### src/rtl/baud_gen_if.sv
// Divisor/control handshake and tick outputs between the UART datapath and baud_gen.
interface baud_gen_if;
  logic [15:0] div_buf;
  logic        buf_rdy;
  logic        resync;
  logic        rx_en;
  logic        mid_en;
  logic        tx_en;
  logic        running;

  modport master (
    output div_buf, buf_rdy, resync,
    input  rx_en, mid_en, tx_en, running
  );

  modport slave (
    input  div_buf, buf_rdy, resync,
    output rx_en, mid_en, tx_en, running
  );
endinterface

### src/rtl/baud_gen.sv
// Baud-rate tick generator: programmable divisor down-counter producing oversample,
// mid-bit and bit ticks, with glitch-free divisor reload and receiver phase resync.
module baud_gen #(
  parameter int OVS = 16,
  parameter int MID = OVS / 2 - 1
) (
  input logic     clk,
  input logic     rst,
  baud_gen_if.slave bus
);
  localparam int SW = $clog2(OVS);
  localparam logic [SW-1:0] MID_SUB  = SW'(MID);
  localparam logic [SW-1:0] LAST_SUB = SW'(OVS - 1);

  typedef enum logic [0:0] {IDLE = 1'b0, RUN = 1'b1} state_t;

  state_t        state_r, state_s;
  logic [15:0]   act_div_r, act_div_s;
  logic [15:0]   pend_div_r, pend_div_s;
  logic          pend_vld_r, pend_vld_s;
  logic [15:0]   cnt_r, cnt_s;
  logic [SW-1:0] sub_r, sub_s;
  logic          rdy_d_r;
  logic          ld_s;
  logic          wrap_s;
  logic [15:0]   next_div_s;

  assign ld_s   = bus.buf_rdy & ~rdy_d_r;
  assign wrap_s = (state_r == RUN) && (cnt_r == 16'd0);

  // Divisor for a restart: a fresh load beats a pending one, which beats the active one.
  always_comb begin
    next_div_s = act_div_r;
    if (ld_s) begin
      next_div_s = bus.div_buf;
    end else if (pend_vld_r) begin
      next_div_s = pend_div_r;
    end else begin
      next_div_s = act_div_r;
    end
  end

  // Next-state logic for the IDLE/RUN controller and its counters.
  always_comb begin
    state_s    = state_r;
    act_div_s  = act_div_r;
    pend_div_s = pend_div_r;
    pend_vld_s = pend_vld_r;
    cnt_s      = cnt_r;
    sub_s      = sub_r;
    case (state_r)
      IDLE: begin
        if (ld_s && (bus.div_buf != 16'd0)) begin
          act_div_s  = bus.div_buf;
          cnt_s      = bus.div_buf - 16'd1;
          sub_s      = '0;
          pend_vld_s = 1'b0;
          state_s    = RUN;
        end else begin
          state_s = IDLE;
        end
      end
      RUN: begin
        if (bus.resync || wrap_s) begin
          pend_vld_s = 1'b0;
          if (bus.resync) begin
            sub_s = '0;
          end else begin
            sub_s = sub_r + SW'(1);
          end
          // A zero divisor stops the generator after the current period.
          if (next_div_s == 16'd0) begin
            state_s = IDLE;
            cnt_s   = 16'd0;
            sub_s   = '0;
          end else begin
            act_div_s = next_div_s;
            cnt_s     = next_div_s - 16'd1;
          end
        end else begin
          cnt_s = cnt_r - 16'd1;
          if (ld_s) begin
            pend_div_s = bus.div_buf;
            pend_vld_s = 1'b1;
          end else begin
            pend_vld_s = pend_vld_r;
          end
        end
      end
      default: begin
        state_s = IDLE;
      end
    endcase
  end

  // State and counter registers with synchronous reset.
  always_ff @(posedge clk) begin
    if (rst) begin
      state_r    <= IDLE;
      act_div_r  <= 16'd0;
      pend_div_r <= 16'd0;
      pend_vld_r <= 1'b0;
      cnt_r      <= 16'd0;
      sub_r      <= '0;
      rdy_d_r    <= 1'b0;
    end else begin
      state_r    <= state_s;
      act_div_r  <= act_div_s;
      pend_div_r <= pend_div_s;
      pend_vld_r <= pend_vld_s;
      cnt_r      <= cnt_s;
      sub_r      <= sub_s;
      rdy_d_r    <= bus.buf_rdy;
    end
  end

  assign bus.rx_en   = wrap_s;
  assign bus.mid_en  = wrap_s && (sub_r == MID_SUB);
  assign bus.tx_en   = wrap_s && (sub_r == LAST_SUB);
  assign bus.running = (state_r == RUN);
endmodule

### src/flat_wrapper.sv
// flat-port wrapper written by rule: the top's interface ports become plain ports
module baud_gen_flat 
#(
  parameter int OVS = 16,
  parameter int MID = OVS / 2 - 1
)
  (clk, rst, bus_div_buf, bus_buf_rdy, bus_resync, bus_rx_en, bus_mid_en, bus_tx_en, bus_running);
  baud_gen_if bus_i ();
  input logic clk;
  input logic rst;
  input wire logic [$bits(bus_i.div_buf)-1:0] bus_div_buf;
  input wire logic [$bits(bus_i.buf_rdy)-1:0] bus_buf_rdy;
  input wire logic [$bits(bus_i.resync)-1:0] bus_resync;
  output wire logic [$bits(bus_i.rx_en)-1:0] bus_rx_en;
  output wire logic [$bits(bus_i.mid_en)-1:0] bus_mid_en;
  output wire logic [$bits(bus_i.tx_en)-1:0] bus_tx_en;
  output wire logic [$bits(bus_i.running)-1:0] bus_running;
  assign bus_i.div_buf = bus_div_buf;
  assign bus_i.buf_rdy = bus_buf_rdy;
  assign bus_i.resync = bus_resync;
  assign bus_rx_en = bus_i.rx_en;
  assign bus_mid_en = bus_i.mid_en;
  assign bus_tx_en = bus_i.tx_en;
  assign bus_running = bus_i.running;
  baud_gen #(.OVS(OVS), .MID(MID)) u_core (.clk(clk), .rst(rst), .bus(bus_i));
endmodule
### config.mk
export PLATFORM = asap7
export DESIGN_NAME = baud_gen_flat
export DESIGN_NICKNAME = d
export VERILOG_FILES = /design/src/rtl/baud_gen_if.sv /design/src/rtl/baud_gen.sv /design/src/flat_wrapper.sv
export SDC_FILE = /design/constraint.sdc
export NUM_CORES = 1
export LEC_CHECK = 0
export BUFFER_PORTS_ARGS = -buffer_cell BUFx2_ASAP7_75t_R
export CORE_MARGIN = 2
export CORE_UTILIZATION = 50
export CORNER = BC
export DETAILED_ROUTE_END_ITERATION = 10
export PLACE_DENSITY_LB_ADDON = 0.12
export RECOVER_POWER = 50
export SLEW_MARGIN = 30
export SYNTH_ARGS = -nofsm -noshare
export SYNTH_HDL_FRONTEND = slang
export SYNTH_SLANG_ARGS = --single-unit
### constraint.sdc
# times in ps, capacitances in fF
create_clock -name clk -period 660 [get_ports clk]
set_input_delay 132 -clock clk [delete_from_list [all_inputs] [get_ports clk]]
set_output_delay 132 -clock clk [all_outputs]
set_load 2 [all_outputs]
==> metrics.csv, run 1 <==
metric,value,unit
status,completed,
crit-path cells,BUFx2 -> NAND2x1 -> OA211x2 -> OR4x1 -> OR4x1 -> OR3x1 -> AND2x4 -> OA211x2 -> OA21x2,
CP startpoint,bus_buf_rdy,
CORE AREA,113.2,sq um
drt pass-1 iters,4,
Clk pwr share,21.2,%
Critical Path AT,475,ps
Critical Path Start Type,input port,
Slew @ Worst Pin,208.3,ps
Worst path slowest cell,OR4x1,
Max-slew headroom,34.92,%
n_diodes,0,
GRT Resource Usage Total,7.089,%
f_max,2.331,GHz
number of DRC markers in iteration 0,115,
Hold Buf Count CTS,0,
switching pwr,107.8,uW
reg-to-reg startpoint,u_core.pend_vld_r,
post-DP HPWL,896.7,microns
utilization after layout,53.43,%
Hold Path Class,register to register,
CTS root buf,BUFx4,
Routed WL,1260,microns
Post-CTS Repair Setup Buffers,0,
Cells after Synth,481,
share of layout cells above drive strength 1,38.83,%
Worst Clk Skew,3.374,ps
Crit path required time,706,ps
Synth warnings,1,
"Cell Area, Synth",58.35,sq um
TNS Setup,0,ps
DR WL/cell,2.262,microns
Sink Count,55,
routability cong.,0.5557,
PwrDens,5729,mW/mm^2
DR vias,4425,
setup violators final,0,
Num CTS Buffers,5,
crit path capture type,register,
sequential share of power,43.1,%
vias in the first global route,3968,
# DRC,0,
Buffers on Ports,23,
num ports,24,
area of the multi-input gates,37.73,sq um
FILL cells,607,
"Seq/Total Area, Yosys",27.49,%
effective utilization at floorplan,51.57,%
Final Hold Viols,0,
post-synth top area cell,DFFHQNx1,
Cell Int Power,238.6,uW
num rows,39,
min-delay src,u_core.act_div_r[0],
CTS clock-pin slew for the worst setup and hold paths,22,ps
worst ir drop on vdd,2.202,mV
Area after DPL,59.71,sq um
post-route ant nets,0,
fin. max-slew vios,0,
period utilization,65.00,%
Die Y,14.80,microns
CTS tree,done,
cts repair resizes,0,
crit-path max FO,30,
max cap viols,0,
count of cell types in the netlist,32,
Post-Layout Inst Area,60.46,sq um
Die ar.,219.1,sq um
H-tree Lvls,2,
crit path kind,input port to register,
Layout area overhead,3.624,%
Vias/cell,7.944,
most frequent cells in the layout,"DFFHQNx1 (55), OA211x2 (53), INVx1 (33), AND3x1 (31), AO21x1 (31)",
largest net degree at the start of global routing,43,
Syn Area/Cell,0.1213,sq um
clock buffer depth,2,
NumNets Final,499,
first-pass GRT wire length,2013,microns
"most common cell after layout, fill and taps aside",DFFHQNx1,
Worst-Skew Late Latency,46,ps
"top cells by area, synth","DFFHQNx1 (27%), OA211x2 (11%), XNOR2x2 (7.7%)",
Net Sw Frac,31.12,%
syn_nets,501,
FF+latch area,16.04,sq um
Logic pwr share,35.7,%
GRT overflow,0,
Synth top area share,27.49,%
register bit total from synthesis,55,
CP max stage delay,49,ps
Die Span X,14.80,microns
Final min period,429.0,ps
Leakage Power,40.37,nW
RSZ-0062 raised after global routing,no,
cell usage after synthesis:
master / instances
OR3x2: 1
OR2x2: 24
DFFHQNx1: 55
AO21x1: 31
AND3x1: 31
AOI211x1: 1
AND2x2: 17
AO22x1: 2
AO221x1: 13
OA211x2: 53
OAI21x1: 8
XNOR2x2: 28
AO32x1: 6
AND5x1: 4
NAND2x1: 29
OR4x1: 12
AOI21x1: 7
BUFx6f: 5
INVx1: 33
NAND3x1: 1
BUFx2: 26
OR5x1: 3
AND4x1: 5
NOR3x1: 2
AND2x4: 1
AO33x2: 1
XOR2x2: 3
NOR2x1: 22
OA21x2: 25
BUFx4f: 2
BUFx3: 3
OR3x1: 27
final cells by class:
| cell class | instances | area share [%] |
|---|---|---|
| clock buffers | 7 | 1.423 |
| inverters | 33 | 2.387 |
| multi-input cells | 357 | 62.41 |
| flip-flops and latches | 55 | 26.53 |
| well taps | 78 | 3.762 |
| repair buffers | 27 | 3.497 |
state kept, by name, summed over array words and instances (netlist names):
signal,count
u_core.rdy_d_r,1
u_core.cnt_r,16
u_core.act_div_r,16
u_core.pend_div_r,16
u_core.sub_r,4
u_core.bus.running,1
u_core.pend_vld_r,1
layer usage:
layer | vias to the layer above | wire length [microns] | GRT usage, %
M4 | 25 | 98 | 1.827
M6 | 0 | 0 | 0
M2 | 2458 | 526 | 17.18
M1 | 1729 | - | -
M3 | 213 | 605 | 13.68
M5 | 0 | 31 | 1.739
M7 | - | 0 | 0
final timing paths:
kind	to	slack [ps]	cells after the start
max	u_core.act_div_r[1]	231	9
min	u_core.act_div_r[0]	47	2
max reg2reg	u_core.act_div_r[1]	264	8
min reg2reg	u_core.act_div_r[0]	47	2
through the flow:
step / hold slack [ps] / setup WS [ps] / cells / power, mW
5_1_grt: 49.57 / 220.9 / 557 / 0.3565
2_1_floorplan: 44.52 / 283.9 / 481 / 0.2650
3_3_place_gp: 46.84 / 196.8 / 548 / 0.2764
6_report: 47.37 / 231.0 / 557 / 0.3464
3_5_place_dp: 46.96 / 192.6 / 550 / 0.2771
4_1_cts: 47.17 / 246.5 / 557 / 0.3469
cell families (layout without fill, tap and decap cells):
logic type	count (synthesis)	count (layout)	share of synthesized area (%)
DFF	55	55	27.49
buffers and inverters	69	67	7.821
xor gates and xnor gates	31	31	8.521
AOI/OAI and AO/OA	147	147	28.06
and+or+nand+nor	179	179	28.11
power by group through the flow:
stage | registers (mW) | clock network (mW) | logic (mW)
2_1_floorplan | 0.152 | 0 | 0.113
3_3_place_gp | 0.154 | 0 | 0.122
3_5_place_dp | 0.154 | 0 | 0.123
4_1_cts | 0.149 | 0.0742 | 0.124
5_1_grt | 0.150 | 0.0774 | 0.129
6_report | 0.149 | 0.0735 | 0.124
critical path, delay by kind of cell:
| kind | cells | cell delay [ps] |
|---|---|---|
| AO/OA/AOI/OAI | 3 | 105 |
| AND/OR/NAND/NOR | 5 | 190 |
| buffers and inverters | 1 | 25 |
No activity file was read; power rests on OpenSTA's default activity.
==> inputs of run 2 (changes only) <==
Clock period 660 ps to 420 ps, I/O delays scaled along.
==> metrics.csv, run 2 (synthesis results as in run 1) <==
metric,value,unit
status,completed,
vias in the first global route,4032,
FILL cells,638,
n_diodes,0,
f_max,2.819,GHz
Critical Path Start Type,register,
Leakage Power,40.70,nW
cts repair resizes,0,
Worst Clk Skew,3.572,ps
utilization after layout,53.73,%
Cell Int Power,375.7,uW
Hold EP,u_core.act_div_r[0],
"most common cell after layout, fill and taps aside",DFFHQNx1,
reg-to-reg startpoint,u_core.rdy_d_r,
Reg2Reg Capture Point,u_core.act_div_r[13],
Hold Buf Count CTS,0,
Final Hold Viols,0,
Routed WL,1316,microns
Critical Path AT,400,ps
Vias/cell,8.053,
clock buffer depth,2,
crit path capture type,register,
DR vias,4534,
Die Y,14.80,microns
CTS root buf,BUFx4,
drt pass-1 iters,4,
period utilization,84.47,%
Net Sw Frac,31.41,%
Hold Path Class,register to register,
Die Span X,14.80,microns
Sink Count,55,
effective utilization at floorplan,51.57,%
largest net degree at the start of global routing,51,
Max-slew headroom,54.74,%
post-DP HPWL,904.8,microns
switching pwr,172.0,uW
top flop regs,"u_core.act_div_r: 16 flops, u_core.cnt_r: 16 flops, u_core.pend_div_r: 16 flops",
num rows,39,
CTS tree,done,
TNS Setup,0,ps
sequential share of power,42.7,%
GRT Resource Usage Total,7.341,%
CORE AREA,113.2,sq um
Clk pwr share,21.3,%
Logic pwr share,36.1,%
number of DRC markers in iteration 0,99,
Worst-Skew Late Latency,46,ps
GRT overflow,0,
crit-path max FO,30,
routability cong.,0.5700,
# DRC,0,
max cap viols,0,
fin. max-slew vios,0,
Worst Reg-to-Reg Cells,8,
CTS clock-pin slew for the worst setup and hold paths,23,ps
Layout area overhead,4.198,%
Die ar.,219.1,sq um
r2r setup slk,65,ps
H-tree Lvls,2,
RSZ-0062 raised after global routing,no,
first-pass GRT wire length,2064,microns
DR WL/cell,2.337,microns
Final min period,354.8,ps
Buffers on Ports,23,
PwrDens,9010,mW/mm^2
NumNets Final,504,
Area after DPL,59.97,sq um
Num CTS Buffers,5,
Slew @ Worst Pin,144.8,ps
crit path kind,register to register,
setup violators final,0,
Post-CTS Repair Setup Buffers,0,
worst ir drop on vdd,3.522,mV
post-route ant nets,0,
share of layout cells above drive strength 1,39.59,%
min-delay src,u_core.act_div_r[0],
Post-Layout Inst Area,60.80,sq um
most frequent cells in the layout,"DFFHQNx1 (55), OA211x2 (53), INVx1 (33), AND3x1 (31), AO21x1 (31)",
Crit path required time,465,ps
num ports,24,
Hold Crit Depth,2,
==> run 2: layout make-up <==
type / count / area (sq um) / share of cell area (%)
Sequential cell: 55 / 16.04 / 26.38
Multi-Input combinational cell: 357 / 37.73 / 62.06
Inverter: 33 / 1.443 / 2.374
Clock buffer: 8 / 0.8894 / 1.463
Timing Repair Buffer: 32 / 2.420 / 3.981
Tap cell: 78 / 2.274 / 3.741
==> run 2: stage by stage <==
step | hold WS (ps) | cells | setup slack [ps] | power [mW]
global placement | 47.44 | 555 | 33.07 | 0.4362
global route | 47.77 | 563 | 50.94 | 0.5636
detailed placement | 47.48 | 555 | 27.94 | 0.4371
floorplan | 44.52 | 481 | 91.88 | 0.4164
CTS | 48.03 | 563 | 70.65 | 0.5484
finish | 48.92 | 563 | 65.24 | 0.5478
==> run 2: per-layer routing <==
metal  global-route usage [%]  vias to the layer above  wire length [microns]
M4                      1.352                       29                    104
M3                      14.20                      252                    626
M5                      1.870                        0                     34
M2                      18.14                     2513                    549
M1                          -                     1740                      -
M6                          0                        0                      0
M7                          0                        -                      0
==> run 2: critical path, cell delays in order (launching register included) <==
cell	delay, ps
DFFHQNx1	69
NAND2x1	36
OA211x2	44
OR4x1	39
OR4x1	31
OR3x1	32
AND2x4	35
OA211x2	38
OA21x2	17
==> run 2: worst max path at each step <==
stage,startpoint,endpoint,depth (start not counted)
floorplan,bus_div_buf[0],u_core.cnt_r[13],9
global placement,bus_buf_rdy,u_core.act_div_r[12],9
detailed placement,bus_buf_rdy,u_core.act_div_r[5],9
CTS,u_core.cnt_r[0],bus_mid_en,5
global route,u_core.rdy_d_r,u_core.act_div_r[8],8
finish,u_core.rdy_d_r,u_core.act_div_r[13],8
==> run 2: power by group through the flow <==
stage	logic, mW	registers, mW	clock network, mW
floorplan	0.178	0.238	0
global placement	0.195	0.241	0
detailed placement	0.196	0.241	0
CTS	0.196	0.234	0.118
global route	0.205	0.235	0.124
finish	0.198	0.234	0.117
